File: src/rtl/dly_coarse_cal_ctrl_pkg.sv
// Shared types and constants for the coarse delay-line calibration controller.
package dly_coarse_cal_ctrl_pkg;

    typedef enum logic [2:0] {
        ST_IDLE,
        ST_SETTLE,
        ST_SAMPLE,
        ST_DECIDE,
        ST_LOCK
    } state_t;

    localparam logic DIR_INC = 1'b0;
    localparam logic DIR_DEC = 1'b1;

    function automatic int code_max(input int num_stg);
        return 3 * num_stg;
    endfunction

endpackage

File: src/rtl/dly_coarse_cal_ctrl_code2sel.sv
// Maps a total coarse code onto per-cell 2-bit selects; cells fill from cell 0 upwards.
module dly_coarse_cal_ctrl_code2sel #(
    parameter int NUM_STG = 4,
    parameter int CW      = 4
) (
    input  logic [CW-1:0]        i_code,
    output logic [2*NUM_STG-1:0] o_sel
);

    always_comb begin
        int rem;
        o_sel = '0;
        for (int k = 0; k < NUM_STG; k++) begin
            rem = int'(i_code) - 3 * k;
            if (rem >= 3) begin
                o_sel[2*k +: 2] = 2'd3;
            end else if (rem > 0) begin
                o_sel[2*k +: 2] = 2'(rem);
            end
        end
    end

endmodule

File: src/rtl/dly_coarse_cal_ctrl.sv
// Coarse delay calibration: settle, majority-vote the PD late flag, step the code until dither or range end.
//  state  | meaning
//  IDLE   | waiting for start, code held
//  SETTLE | line settling after start or a code change
//  SAMPLE | accumulating PD late votes
//  DECIDE | one-cycle direction/lock/error decision
//  LOCK   | reversal count reached, code held until restart
module dly_coarse_cal_ctrl
    import dly_coarse_cal_ctrl_pkg::*;
#(
    parameter int NUM_STG    = 4,
    parameter int CW         = 4,
    parameter int CODE_INIT  = 6,
    parameter int SETTLE_CYC = 8,
    parameter int VOTE_N     = 16,
    parameter int LOCK_REV   = 3
) (
    input  logic                 i_clk,
    input  logic                 i_rst,
    input  logic                 i_start,
    input  logic                 i_man_en,
    input  logic [CW-1:0]        i_man_code,
    input  logic                 i_pd_late,
    output logic [2*NUM_STG-1:0] o_sel,
    output logic [CW-1:0]        o_code,
    output logic                 o_busy,
    output logic                 o_lock,
    output logic                 o_err
);

    localparam int TMR_MAX = (SETTLE_CYC > VOTE_N) ? SETTLE_CYC : VOTE_N;
    localparam int TW      = $clog2(TMR_MAX + 1);
    localparam int VW      = $clog2(VOTE_N + 1);
    localparam int RW      = $clog2(LOCK_REV + 1);

    localparam logic [CW-1:0] C_MAX    = CW'(code_max(NUM_STG));
    localparam logic [CW-1:0] C_INIT   = CW'(CODE_INIT);
    localparam logic [TW-1:0] T_SETTLE = TW'(SETTLE_CYC - 1);
    localparam logic [TW-1:0] T_VOTE   = TW'(VOTE_N - 1);
    localparam logic [VW-1:0] V_HALF   = VW'(VOTE_N / 2);
    localparam logic [RW-1:0] R_LOCK   = RW'(LOCK_REV);

    state_t                 r_state, w_state_nxt;
    logic [CW-1:0]          r_code, w_code_nxt;
    logic [2*NUM_STG-1:0]   r_sel, w_sel_nxt, w_sel_init;
    logic [TW-1:0]          r_tmr, w_tmr_nxt;
    logic [VW-1:0]          r_late, w_late_nxt;
    logic [RW-1:0]          r_rev, w_rev_nxt;
    logic                   r_last_dir, w_last_dir_nxt;
    logic                   r_dir_vld, w_dir_vld_nxt;
    logic                   r_busy, w_busy_nxt;
    logic                   r_lock, w_lock_nxt;
    logic                   r_err, w_err_nxt;
    logic                   w_dir, w_tie, w_rev_inc;

    dly_coarse_cal_ctrl_code2sel #(.NUM_STG(NUM_STG), .CW(CW)) u_sel_nxt (
        .i_code (w_code_nxt),
        .o_sel  (w_sel_nxt)
    );

    dly_coarse_cal_ctrl_code2sel #(.NUM_STG(NUM_STG), .CW(CW)) u_sel_init (
        .i_code (C_INIT),
        .o_sel  (w_sel_init)
    );

    always_comb begin
        w_state_nxt    = r_state;
        w_code_nxt     = r_code;
        w_tmr_nxt      = r_tmr;
        w_late_nxt     = r_late;
        w_rev_nxt      = r_rev;
        w_last_dir_nxt = r_last_dir;
        w_dir_vld_nxt  = r_dir_vld;
        w_busy_nxt     = r_busy;
        w_lock_nxt     = r_lock;
        w_err_nxt      = r_err;
        w_dir          = DIR_INC;
        w_tie          = 1'b0;
        w_rev_inc      = 1'b0;

        if (i_man_en) begin
            w_state_nxt = ST_IDLE;
            w_code_nxt  = (i_man_code > C_MAX) ? C_MAX : i_man_code;
            w_busy_nxt  = 1'b0;
            w_lock_nxt  = 1'b0;
        end else begin
            case (r_state)
                ST_IDLE, ST_LOCK: begin
                    if (i_start) begin
                        w_state_nxt   = ST_SETTLE;
                        w_tmr_nxt     = T_SETTLE;
                        w_busy_nxt    = 1'b1;
                        w_lock_nxt    = 1'b0;
                        w_err_nxt     = 1'b0;
                        w_rev_nxt     = '0;
                        w_dir_vld_nxt = 1'b0;
                    end
                end
                ST_SETTLE: begin
                    if (r_tmr == '0) begin
                        w_state_nxt = ST_SAMPLE;
                        w_tmr_nxt   = T_VOTE;
                        w_late_nxt  = '0;
                    end else begin
                        w_tmr_nxt = r_tmr - TW'(1);
                    end
                end
                ST_SAMPLE: begin
                    w_late_nxt = r_late + VW'(i_pd_late);
                    if (r_tmr == '0) begin
                        w_state_nxt = ST_DECIDE;
                    end else begin
                        w_tmr_nxt = r_tmr - TW'(1);
                    end
                end
                ST_DECIDE: begin
                    w_tie     = (r_late == V_HALF);
                    w_dir     = (r_late > V_HALF) ? DIR_DEC : DIR_INC;
                    w_rev_inc = w_tie || (r_dir_vld && (w_dir != r_last_dir));
                    if (!w_tie) begin
                        w_last_dir_nxt = w_dir;
                        w_dir_vld_nxt  = 1'b1;
                    end
                    if (w_rev_inc && (r_rev != R_LOCK)) begin
                        w_rev_nxt = r_rev + RW'(1);
                    end
                    // Lock wins over saturation: a reversal at a range end is still a dither.
                    if (w_rev_nxt == R_LOCK) begin
                        w_state_nxt = ST_LOCK;
                        w_busy_nxt  = 1'b0;
                        w_lock_nxt  = 1'b1;
                    end else if (w_tie) begin
                        w_state_nxt = ST_SETTLE;
                        w_tmr_nxt   = T_SETTLE;
                    end else if (((w_dir == DIR_DEC) && (r_code == '0)) ||
                                 ((w_dir == DIR_INC) && (r_code == C_MAX))) begin
                        w_state_nxt = ST_IDLE;
                        w_busy_nxt  = 1'b0;
                        w_err_nxt   = 1'b1;
                    end else begin
                        w_state_nxt = ST_SETTLE;
                        w_tmr_nxt   = T_SETTLE;
                        w_code_nxt  = (w_dir == DIR_DEC) ? (r_code - CW'(1)) : (r_code + CW'(1));
                    end
                end
                default: w_state_nxt = ST_IDLE;
            endcase
        end
    end

    always_ff @(posedge i_clk or posedge i_rst) begin
        if (i_rst) begin
            r_state <= ST_IDLE;
        end else begin
            r_state <= w_state_nxt;
        end
    end

    always_ff @(posedge i_clk or posedge i_rst) begin
        if (i_rst) begin
            r_code     <= C_INIT;
            r_sel      <= w_sel_init;
            r_tmr      <= '0;
            r_late     <= '0;
            r_rev      <= '0;
            r_last_dir <= DIR_INC;
            r_dir_vld  <= 1'b0;
            r_busy     <= 1'b0;
            r_lock     <= 1'b0;
            r_err      <= 1'b0;
        end else begin
            r_code     <= w_code_nxt;
            r_sel      <= w_sel_nxt;
            r_tmr      <= w_tmr_nxt;
            r_late     <= w_late_nxt;
            r_rev      <= w_rev_nxt;
            r_last_dir <= w_last_dir_nxt;
            r_dir_vld  <= w_dir_vld_nxt;
            r_busy     <= w_busy_nxt;
            r_lock     <= w_lock_nxt;
            r_err      <= w_err_nxt;
        end
    end

    assign o_sel  = r_sel;
    assign o_code = r_code;
    assign o_busy = r_busy;
    assign o_lock = r_lock;
    assign o_err  = r_err;

endmodule
File: config.mk
export PLATFORM = ihp-sg13g2
export DESIGN_NAME = dly_coarse_cal_ctrl
export DESIGN_NICKNAME = d
export VERILOG_FILES = /design/src/rtl/dly_coarse_cal_ctrl_pkg.sv /design/src/rtl/dly_coarse_cal_ctrl_code2sel.sv /design/src/rtl/dly_coarse_cal_ctrl.sv
export SDC_FILE = /design/constraint.sdc
export NUM_CORES = 1
export LEC_CHECK = 0
export BUFFER_PORTS_ARGS = -buffer_cell sg13g2_buf_2
export CORE_ASPECT_RATIO = 1.1
export CORE_MARGIN = 25
export CORE_UTILIZATION = 60
export DETAILED_ROUTE_END_ITERATION = 6
export PLACE_DENSITY = 0.83
export REMOVE_ABC_BUFFERS = 1
export SYNTH_ARGS = -nofsm -noshare
export SYNTH_HDL_FRONTEND = slang
export SYNTH_SLANG_ARGS = --single-unit
File: constraint.sdc
create_clock -name i_clk -period 2.1 [get_ports i_clk]
set_input_delay 0.21 -clock i_clk [delete_from_list [all_inputs] [get_ports i_clk]]
set_output_delay 0.21 -clock i_clk [all_outputs]
set_load 0.02 [all_outputs]
# Yosys cells after proc, flatten, opt, wreduce, memory -nomap -nowiden
# Cells that the tools add are included.
[classes] add_sub_neg=8 order_cmp=10 n_eq_ne=22 muxes=54 bitwise_logic=3 n_reduce_logical=23
[op_table] cell=">= comparator 32 x 3 -> 1 bit, second input constant" n=3
[op_table] cell="> comparator 32 x 1 -> 1 bit, second input constant" n=3
[op_table] cell="2-to-1 mux 5 bit" n=7
[op_table] cell="2-to-1 mux 4 bit" n=7
[op_table] cell="2-to-1 mux 2 bit" n=12
[op_table] cell="case mux 5 bit (4 select lines)" n=1
[op_table] cell="2-to-1 mux 1 bit" n=15
[op_table] cell="2-to-1 mux 3 bit" n=5
[op_table] cell="inequality test 3 bit, second input constant" n=5
[op_table] cell="AND reduction 3 bit" n=5
[op_table] cell="inequality test 2 bit, second input constant" n=7
[op_table] cell="case mux 3 bit (4 select lines)" n=1
[op_table] cell="AND reduction 6 bit" n=2
[op_table] cell="case mux 5 bit (2 select lines)" n=1
[op_table] cell="inequality test 4 bit, second input constant" n=2
[op_table] cell="case mux 1 bit (2 select lines)" n=4
[op_table] cell="AND reduction 4 bit" n=2
[op_table] cell="== test 3 x 2 -> 1 bit, second input constant" n=2
[op_table] cell="adder 5 x 1 -> 5 bit" n=1
[op_table] cell="== test 5 x 4 -> 1 bit, second input constant" n=1
[op_table] cell="> comparator 5 x 4 -> 1 bit, second input constant" n=1
[op_table] cell="zero test 5 bit" n=1
[op_table] cell="subtractor 4 x 2 -> 5 bit, second input constant" n=1
[op_table] cell="subtractor 4 x 3 -> 5 bit, second input constant" n=1
[op_table] cell="other kinds (23)" n=30
[totals] ff_bits=32 inputBits=9 output_inout_bits=15 wordCells=131

# Depth between registers and ports, before layout
# Gate-level depths: netlist of run 1.
[depth] word_depth=17 mapped_depth=9 ltp_nobuf=8

# Least setup slack after synthesis of run 1
# OpenSTA, ideal clock, no wires.
[synth_path] kind="register to register" start="register r_late[1]" end="register r_tmr[3]" setup_time_ns=0.118 arrival_time_ns=1.255 required_time_ns=1.982 setup_slack_ns=0.727 path_stages_with_launch=8 n_path_buf=0 period_less_slack_ns=1.373 cell_sequence="dfrbpq_1 > nor4_2 > nor4_2 > o21ai_1 > o21ai_1 > a221oi_1 > and2_1 > a21o_1"
[synth_between] elab_chain_len=12 elab_cells_between_ends=21 cone_classes="order compare (1); eq/ne (5); mux (7); bitwise (1); reduce/logical (7)"
[synth_lines] element="from (decl)" line_no="dly_coarse_cal_ctrl.sv:47" text="logic [VW-1:0] r_late, w_late_nxt;"
[synth_lines] element="from (signal assigned)" line_no="dly_coarse_cal_ctrl.sv:175" text="r_late <= w_late_nxt;"
[synth_lines] element="> comparator 5 x 4 -> 1 bit" line_no="dly_coarse_cal_ctrl.sv:118" text="w_dir = (r_late > V_HALF) ? DIR_DEC : DIR_INC;"
[synth_lines] element="2-to-1 mux 1 bit" line_no="dly_coarse_cal_ctrl.sv:118"
[synth_lines] element="inequality test 1 bit" line_no="dly_coarse_cal_ctrl.sv:119" text="w_rev_inc = w_tie || (r_dir_vld && (w_dir != r_last_dir));"
[synth_lines] element="logical AND 1 bit" line_no="dly_coarse_cal_ctrl.sv:119"
[synth_lines] element="logical OR 1 bit" line_no="dly_coarse_cal_ctrl.sv:119"
[synth_lines] element="logical AND 1 bit" line_no="dly_coarse_cal_ctrl.sv:124" text="if (w_rev_inc && (r_rev != R_LOCK)) begin"
[synth_lines] element="2-to-1 mux 2 bit" line_no="dly_coarse_cal_ctrl.sv:124"
[synth_lines] element="2-to-1 mux 2 bit" line_no="dly_coarse_cal_ctrl.sv:87" text="case (r_state)"
[synth_lines] element="2-to-1 mux 2 bit" line_no="dly_coarse_cal_ctrl.sv:81" text="if (i_man_en) begin"
[synth_lines] element="== test 2 bit" line_no="dly_coarse_cal_ctrl.sv:128" text="if (w_rev_nxt == R_LOCK) begin"
[synth_lines] element="inequality test 2 bit (no line)"
[synth_lines] element="AND reduction 6 bit (no line)"
[synth_lines] element="to (signal assigned)" line_no="dly_coarse_cal_ctrl.sv:174" text="r_tmr <= w_tmr_nxt;"
[synth_lines] element="to (decl)" line_no="dly_coarse_cal_ctrl.sv:46" text="logic [TW-1:0] r_tmr, w_tmr_nxt;"
# Parallel ways exist; a longest one is shown, timed or not. The select of a mux whose other input is x is not followed.
# A chain may end at the register's enable or synchronous reset.

# Worst setup path in the final report of run 1
[layout_path] start="register r_late[4]" end="register r_sel[0] (netlist: o_sel[0])"
[layout_between] elab_chain_len=16 elab_cells_between_ends=25 cone_classes="order compare (3); eq/ne (3); mux (12); bitwise (1); reduce/logical (6)"
[layout_lines] element="> comparator 5 x 4 -> 1 bit" line_no="dly_coarse_cal_ctrl.sv:118"
[layout_lines] element="2-to-1 mux 1 bit" line_no="dly_coarse_cal_ctrl.sv:118"
[layout_lines] element="inequality test 1 bit" line_no="dly_coarse_cal_ctrl.sv:119"
[layout_lines] element="logical AND 1 bit" line_no="dly_coarse_cal_ctrl.sv:119"
[layout_lines] element="logical OR 1 bit" line_no="dly_coarse_cal_ctrl.sv:119"
[layout_lines] element="logical AND 1 bit" line_no="dly_coarse_cal_ctrl.sv:124"
[layout_lines] element="2-to-1 mux 2 bit" line_no="dly_coarse_cal_ctrl.sv:124"
[layout_lines] element="2-to-1 mux 2 bit" line_no="dly_coarse_cal_ctrl.sv:87"
[layout_lines] element="2-to-1 mux 2 bit" line_no="dly_coarse_cal_ctrl.sv:81"
[layout_lines] element="== test 2 bit" line_no="dly_coarse_cal_ctrl.sv:128"
[layout_lines] element="2-to-1 mux 4 bit (*)" line_no="dly_coarse_cal_ctrl.sv:128"
[layout_lines] element="2-to-1 mux 4 bit (*)" line_no="dly_coarse_cal_ctrl.sv:87"
[layout_lines] element="2-to-1 mux 4 bit (*)" line_no="dly_coarse_cal_ctrl.sv:81"
[layout_lines] element="> comparator 4 x 1 -> 1 bit" line_no="dly_coarse_cal_ctrl_code2sel.sv:17" text="end else if (rem > 0) begin"
[layout_lines] element="2-to-1 mux 2 bit" line_no="dly_coarse_cal_ctrl_code2sel.sv:17"
[layout_lines] element="2-to-1 mux 2 bit (*)" line_no="dly_coarse_cal_ctrl_code2sel.sv:15" text="if (rem >= 3) begin"
[layout_lines] element="to (signal assigned)" line_no="dly_coarse_cal_ctrl.sv:162" text="r_sel <= w_sel_init;"
[layout_lines] element="to (signal assigned)" line_no="dly_coarse_cal_ctrl.sv:173" text="r_sel <= w_sel_nxt;"
[layout_lines] element="to (decl)" line_no="dly_coarse_cal_ctrl.sv:45" text="logic [2*NUM_STG-1:0] r_sel, w_sel_nxt, w_sel_init;"
# Mark *: on every way between the ends. The rest lies on a longest branch, timed or not. The select of a mux whose other input is x is not followed.

==> run_results.csv, run 1 <==
group,metric,value,unit
status,status,"finished, final reports clean",
hold_path,worstHoldStart,"i_start",
timing,fmax,585,MHz
cts,cts_setup_buffers,0,
hold_path,hold_path_end,"r_state[2]$_DFFE_PP0P_",
synthesis,yosysWarnings,1,
worst_setup_path,cp.required,2.18,ns
timing,rsz0062_at_grt,"false",
floorplan,start_util,0.636,
worst_setup_path,r2r_end,"o_sel[0]$_DFF_PP1_",
synthesis,synthFlopType,"dfrbpq_1",
detailed_routing,drtIter0Drc,101,
detailed_routing,wl_metal3,2420,microns
cts,htreeDepth,3,
finish,antenna_cells,0,
synthesis,synthDistinctLibCells,33,
timing,slew_viol_final,0,
worst_setup_path,worst-r2r-setup-slack,0.39,ns
floorplan,coreArea,5370,sq um
floorplan,fp-row-count,20,
run,cap_violations,0,
finish,nets,278,
timing,hold_ws,0.229,ns
detailed_routing,vias,1711,
placed_design,gp_congestion,0.495,
synthesis,synth_area_per_cell,14.8,sq um
floorplan,die_y,129,microns
floorplan,ios,24,
timing,fin_tns_setup,0,ns
cts,cts_tree,"built",
synthesis,ys_seq_area_frac,0.445,
cts,clockRootBuffer,"buf_4",
timing,finalCritPeriodShare,0.814,
global_routing,grt_pass1_vias,1644,
cts,clk_transition_reported_paths,0.04,ns
finish,final_util,0.697,
global_routing,grtUsageTotal,0.0562,
hold_path,hold_path_depth,4,
detailed_routing,drtAntennaViolNets,0,
worst_setup_path,reg2regPathDepth,7,
detailed_routing,routed_wl,5990,microns
worst_setup_path,worst-setup-path-type,"reg2reg",
detailed_routing,drt-metal2-wl,3380,microns
timing,finalSetupViolCount,0,
floorplan,dieWidth,122,microns
timing,hold_violations,0,
detailed_routing,drc,0,
global_routing,grt.overflow.total,0,
worst_setup_path,crit_path_end_kind,"flop",
timing,fin_skew,0.00936,ns
cts,cts-hold-fix-buffers,0,
timing,max_slew_margin,0.833,
detailed_routing,drt-vias-per-instance,6.38,
detailed_routing,firstDrtPassIters,4,
timing,worst_slack,0.390,ns
finish,layout-drive-gt1-share,0.157,
placed_design,dp_hpwl,4660,microns
synthesis,yosys.area.top_type_share,0.445,
power_and_ir_drop,p_leak,0.121,uW
synthesis,syn-cell-area,3410,sq um
cts,cts_resized,0,
worst_setup_path,cp-start-kind,"flop",
power_and_ir_drop,ir_drop,3.04,mV
global_routing,grt_max_degree,9,
cts,ctsLongestPathBuffers,2,
cts,cts_buffers,9,
power_and_ir_drop,totalPowerFinal,1320,uW
detailed_routing,routedWlPerCell,22.4,microns
global_routing,grt_pass1_wl,9810,microns
cts,cts_num_sinks,31,
global_routing,antenna_found_initial,0,
placed_design,port_buffers,23,
detailed_routing,wl_metal4,190,microns
timing,worstMarginPinSlew,0.418,ns
floorplan,taps,0,
floorplan,dieArea,15700,sq um
synthesis,yosysTopAreaCell,"dfrbpq_1",
worst_setup_path,rr_startpoint,"r_late[4]$_DFFE_PP0P_",
timing,drv_fanout,0,
synthesis,synth_cells,231,
worst_setup_path,worst-endpoint-arrival,1.79,ns
synthesis,synth_seq_cells,31,
power_and_ir_drop,powerDensity,353,nW/um^2
cts,worstSkewPairLatency,0.21,ns
placed_design,dp_slack,0.449,ns
synthesis,synthTopCellsByArea,"dfrbpq_1 44%, a21oi_1 6.6%, o21ai_1 5.8%, nand2_1 4.5%, nor2_1 4.5%",
hold_path,hold_path.class,"in2reg",
timing,layout_min_cycle_time,1.71,ns
worst_setup_path,crit_fanout,8,
finish,syn_to_final_growth,9.56,%
critical path, stage by stage, from the launching register on:
cell	delay, ns
dfrbpq_1	0.25
o21ai_1	0.15
nand3_1	0.16
a21oi_1	0.20
nor4_1	0.12
a221oi_1	0.40
nand2b_1	0.21
nor2_1	0.09
cell usage in the layout, fill, tap and decap left out, drive strengths merged:
cell type,instances
xor2,4
nor2b,8
inv,22
or2,6
nand4,6
nand3,12
and3,3
nor3,5
a22oi,2
nand2,22
dfrbpq,31
nor2,21
a221oi,8
mux2,2
o21ai,22
or4,1
and2,4
a21oi,26
xnor2,2
nor4,4
nand2b,10
or3,2
a21o,2
buf,43
power breakdown:
part | internal (uW) | switching, uW
logic | 66.4 | 101
clock network | 158 | 129
registers | 840 | 25.5
total | 1060 | 255
layout make-up:
| cell class | instances | area (sq um) |
|---|---|---|
| multi-input cells | 172 | 1680 |
| fillers | 257 | 1630 |
| flip-flops and latches | 31 | 1520 |
| repair buffers | 34 | 288 |
| clock buffers | 9 | 131 |
| inverters | 21 | 116 |
| clock inverters | 1 | 5.44 |
cells by family after synthesis:
logic type	count (synthesis)	share of synthesized area
buffers and inverters	28	0.0627
AOI/OAI and AO/OA	60	0.177
xor gates and xnor gates	6	0.0255
and+or+nand+nor	104	0.279
muxes	2	0.0106
DFF	31	0.445
per-stage QoR:
step | std cells | area, sq um
after floorplan | 224 | 3320
final | 268 | 3740
after global routing | 268 | 3740
after detailed placement | 258 | 3610
after global placement | 258 | 3610
after CTS | 268 | 3740
synth_stat cells, drive strengths merged, types with 3 or more instances:
master,n
a21oi,26
a221oi,8
and2,4
and3,3
buf,7
dfrbpq,31
inv,21
nand2,22
nand2b,10
nand3,12
nand4,6
nor2,21
nor2b,8
nor3,5
nor4,4
o21ai,22
or2,6
xor2,4
registers in the layout (all words and copies together), names as in the netlist, 2 cells and up:
signal,cells
o_sel,7
r_late,5
r_tmr,5
o_code,4
r_state,3
r_rev,2
how the worst max path moves through the flow:
stage / from / end / slack (ns) / depth (start not counted)
after floorplan: r_late[4]$_DFFE_PP0P_ / o_sel[0]$_DFF_PP1_ / 0.71 / 7
after CTS: r_late[4]$_DFFE_PP0P_ / o_sel[0]$_DFF_PP1_ / 0.43 / 7
after detailed placement: r_late[4]$_DFFE_PP0P_ / o_sel[0]$_DFF_PP1_ / 0.45 / 7
final: r_late[4]$_DFFE_PP0P_ / o_sel[0]$_DFF_PP1_ / 0.39 / 7
after global placement: r_late[4]$_DFFE_PP0P_ / o_sel[2]$_DFF_PP1_ / 0.50 / 7
after global routing: r_late[4]$_DFFE_PP0P_ / o_sel[0]$_DFF_PP1_ / 0.18 / 7
layer usage:
layer / vias up / global-route usage / part of all wire
Metal5: - / 0 / 0
Metal3: 38 / 0.0789 / 0.40
Metal1: 903 / - / -
Metal2: 770 / 0.155 / 0.56
Metal4: 0 / 0 / 0.032
Power figures use the tool's default switching activity.
==> inputs of run 2 (changes only) <==
CORE_UTILIZATION = 58   (was 60)
PLACE_DENSITY = 0.8   (was 0.83)
clock period = 1.6 ns   (was 2.1 ns; I/O delays follow)
==> run 2 against run 1 <==
Non-clock buffer count grew 14. Maximum frequency up 17%. Via count is 1.2% higher. Final area rose by 3.1%. Cell count rose by 5.2%. Flip-flop and latch count unchanged.
==> run_results.csv, run 2 (synthesis gave the netlist of run 1 again) <==
group,metric,value,unit
timing,rsz0062_at_grt,"false",
placed_design,dp_slack,0.0882,ns
placed_design,place_area,3660,sq um
finish,regArea,1520,sq um
worst_setup_path,crit_fanout,6,
timing,fin_skew,0.00579,ns
placed_design,port_buffers,23,
timing,worstMarginPinSlew,0.247,ns
finish,multi_input_area,1690,sq um
detailed_routing,drtIter0Drc,102,
finish,nets,292,
timing,max_slew_margin,0.902,
finish,n_fill_cell,268,
global_routing,grt_pass1_vias,1668,
run,cap_violations,0,
finish,layout_common_cells,"30 x dfrbpq_1, 25 x buf_1, 24 x a21oi_1, 23 x buf_2, 22 x o21ai_1",
floorplan,ios,24,
finish,finalNonFillerCells,282,
cts,cts-hold-fix-buffers,0,
timing,worst_slack,0.132,ns
placed_design,dp_hpwl,4600,microns
detailed_routing,routedWlPerCell,21.4,microns
power_and_ir_drop,p_leak,0.120,uW
floorplan,dieWidth,123,microns
cts,cts_tree,"built",
worst_setup_path,crit_start,"r_late[2]$_DFFE_PP0P_",
global_routing,grtUsageTotal,0.0526,
floorplan,dieArea,16100,sq um
detailed_routing,vias,1732,
finish,syn_to_final_growth,13.0,%
hold_path,hold_path.class,"in2reg",
worst_setup_path,cp.required,1.70,ns
placed_design,dp.cells,266,
power_and_ir_drop,powerDensity,452,nW/um^2
finish,antenna_cells,0,
global_routing,antenna_found_initial,0,
timing,hold_violations,0,
detailed_routing,routed_wl,6040,microns
detailed_routing,drtAntennaViolNets,0,
cts,cts_buffers,9,
hold_path,worstHoldStart,"i_man_en",
worst_setup_path,worst-setup-path-type,"reg2reg",
placed_design,gp_congestion,0.461,
finish,layout-drive-gt1-share,0.163,
timing,layout_min_cycle_time,1.47,ns
floorplan,die_y,130,microns
floorplan,coreArea,5480,sq um
worst_setup_path,crit_path_end_kind,"flop",
global_routing,grt.overflow.total,0,
timing,fmax,681,MHz
timing,finalSetupViolCount,0,
detailed_routing,firstDrtPassIters,4,
detailed_routing,drt-vias-per-instance,6.14,
finish,mostFrequentLayoutCell,"dfrbpq_1",
finish,finalInstanceArea,3860,sq um
worst_setup_path,worst-endpoint-arrival,1.57,ns
timing,drv_fanout,0,
cts,htreeDepth,3,
floorplan,start_util,0.623,
cts,ctsLongestPathBuffers,2,
finish,largest_reg_flops,7,
cts,worstSkewPairLatency,0.22,ns
timing,finalCritPeriodShare,0.917,
worst_setup_path,rr_startpoint,"r_late[2]$_DFFE_PP0P_",
cts,clockRootBuffer,"buf_4",
timing,hold_ws,0.107,ns
detailed_routing,drc,0,
floorplan,taps,0,
global_routing,grt_pass1_wl,9680,microns
timing,slew_viol_final,0,
status,status,"finished, final reports clean",
power_and_ir_drop,ir_drop,4.52,mV
cts,cts_num_sinks,31,
worst_setup_path,cp-start-kind,"flop",
cts,clk_transition_reported_paths,0.04,ns
timing,fin_tns_setup,0,ns
global_routing,grt_max_degree,9,
floorplan,fp-row-count,20,
==> run 2: changes by cell type in the layout (fill, tap and decap cells not counted) <==
cell | before | now
nand2_2 | 1 | 2
nor2_2 | 0 | 1
dfrbpq_1 | 31 | 30
dfrbpq_2 | 0 | 1
a21oi_2 | 1 | 2
nor2_1 | 21 | 20
a21oi_1 | 25 | 24
buf_1 | 11 | 25
nand2_1 | 21 | 20
==> run 2: worst paths after layout <==
path / endpoint / slack, ns / cells past startpoint
hold / removal: r_state[2]$_DFFE_PP0P_ / 0.11 / 2
max in group asynchronous: r_late[0]$_DFFE_PP0P_ / 0.92 / 4
setup / recovery: o_sel[6]$_DFF_PP0_ / 0.13 / 9
setup reg to reg: o_sel[6]$_DFF_PP0_ / 0.13 / 9
min in group asynchronous: o_busy$_DFFE_PP0P_ / 0.31 / 2
hold reg to reg: r_tmr[4]$_DFFE_PP0P_ / 0.29 / 2
==> run 2: stage by stage <==
| step | total power [uW] | utilization |
|---|---|---|
| floorplan | 1280 | - |
| global placement | 1360 | 0.669 |
| detailed placement | 1360 | 0.669 |
| CTS | 1750 | 0.693 |
| global route | 1830 | 0.704 |
| finish | 1740 | 0.704 |
==> run 2: power breakdown <==
part	switching [uW]	internal [uW]
Sequential	32.4	1100
Combinational	132	91.9
Clock	179	207
==> run 2: layer usage <==
metal | part of all wire | routed length, microns | up-vias | track usage
Metal1 | - | - | 925 | -
Metal2 | 0.54 | 3230 | 781 | 0.137
Metal3 | 0.45 | 2690 | 26 | 0.0801
Metal4 | 0.019 | 112 | 0 | 0
Metal5 | 0 | 0 | - | 0
==> run 2: final cells by class <==
class                      instances  area share
multi-input combinational        172       0.439
sequential                        31       0.394
timing repair buffer              48       0.101
clock buffer                       9      0.0339
inverter                          21      0.0301
clock inverter                     1     0.00141
==> run 2: worst max-delay path: stages, from the launching register on <==
cell and delay [ns]:
dfrbpq_1 0.23, or4_2 0.30, nand2_2 0.08, buf_1 0.12, or3_1 0.11, a21oi_1 0.06, a221oi_1 0.22, nor2_2 0.10
inv_1 0.07, o21ai_1 0.07
==> run 2: what timing repair did <==
action	4_1_cts	5_1_grt
endpoints found under the hold margin	0	0
setup buffers	0	6
setup endpoints to repair	0	8
resized for setup	0	4
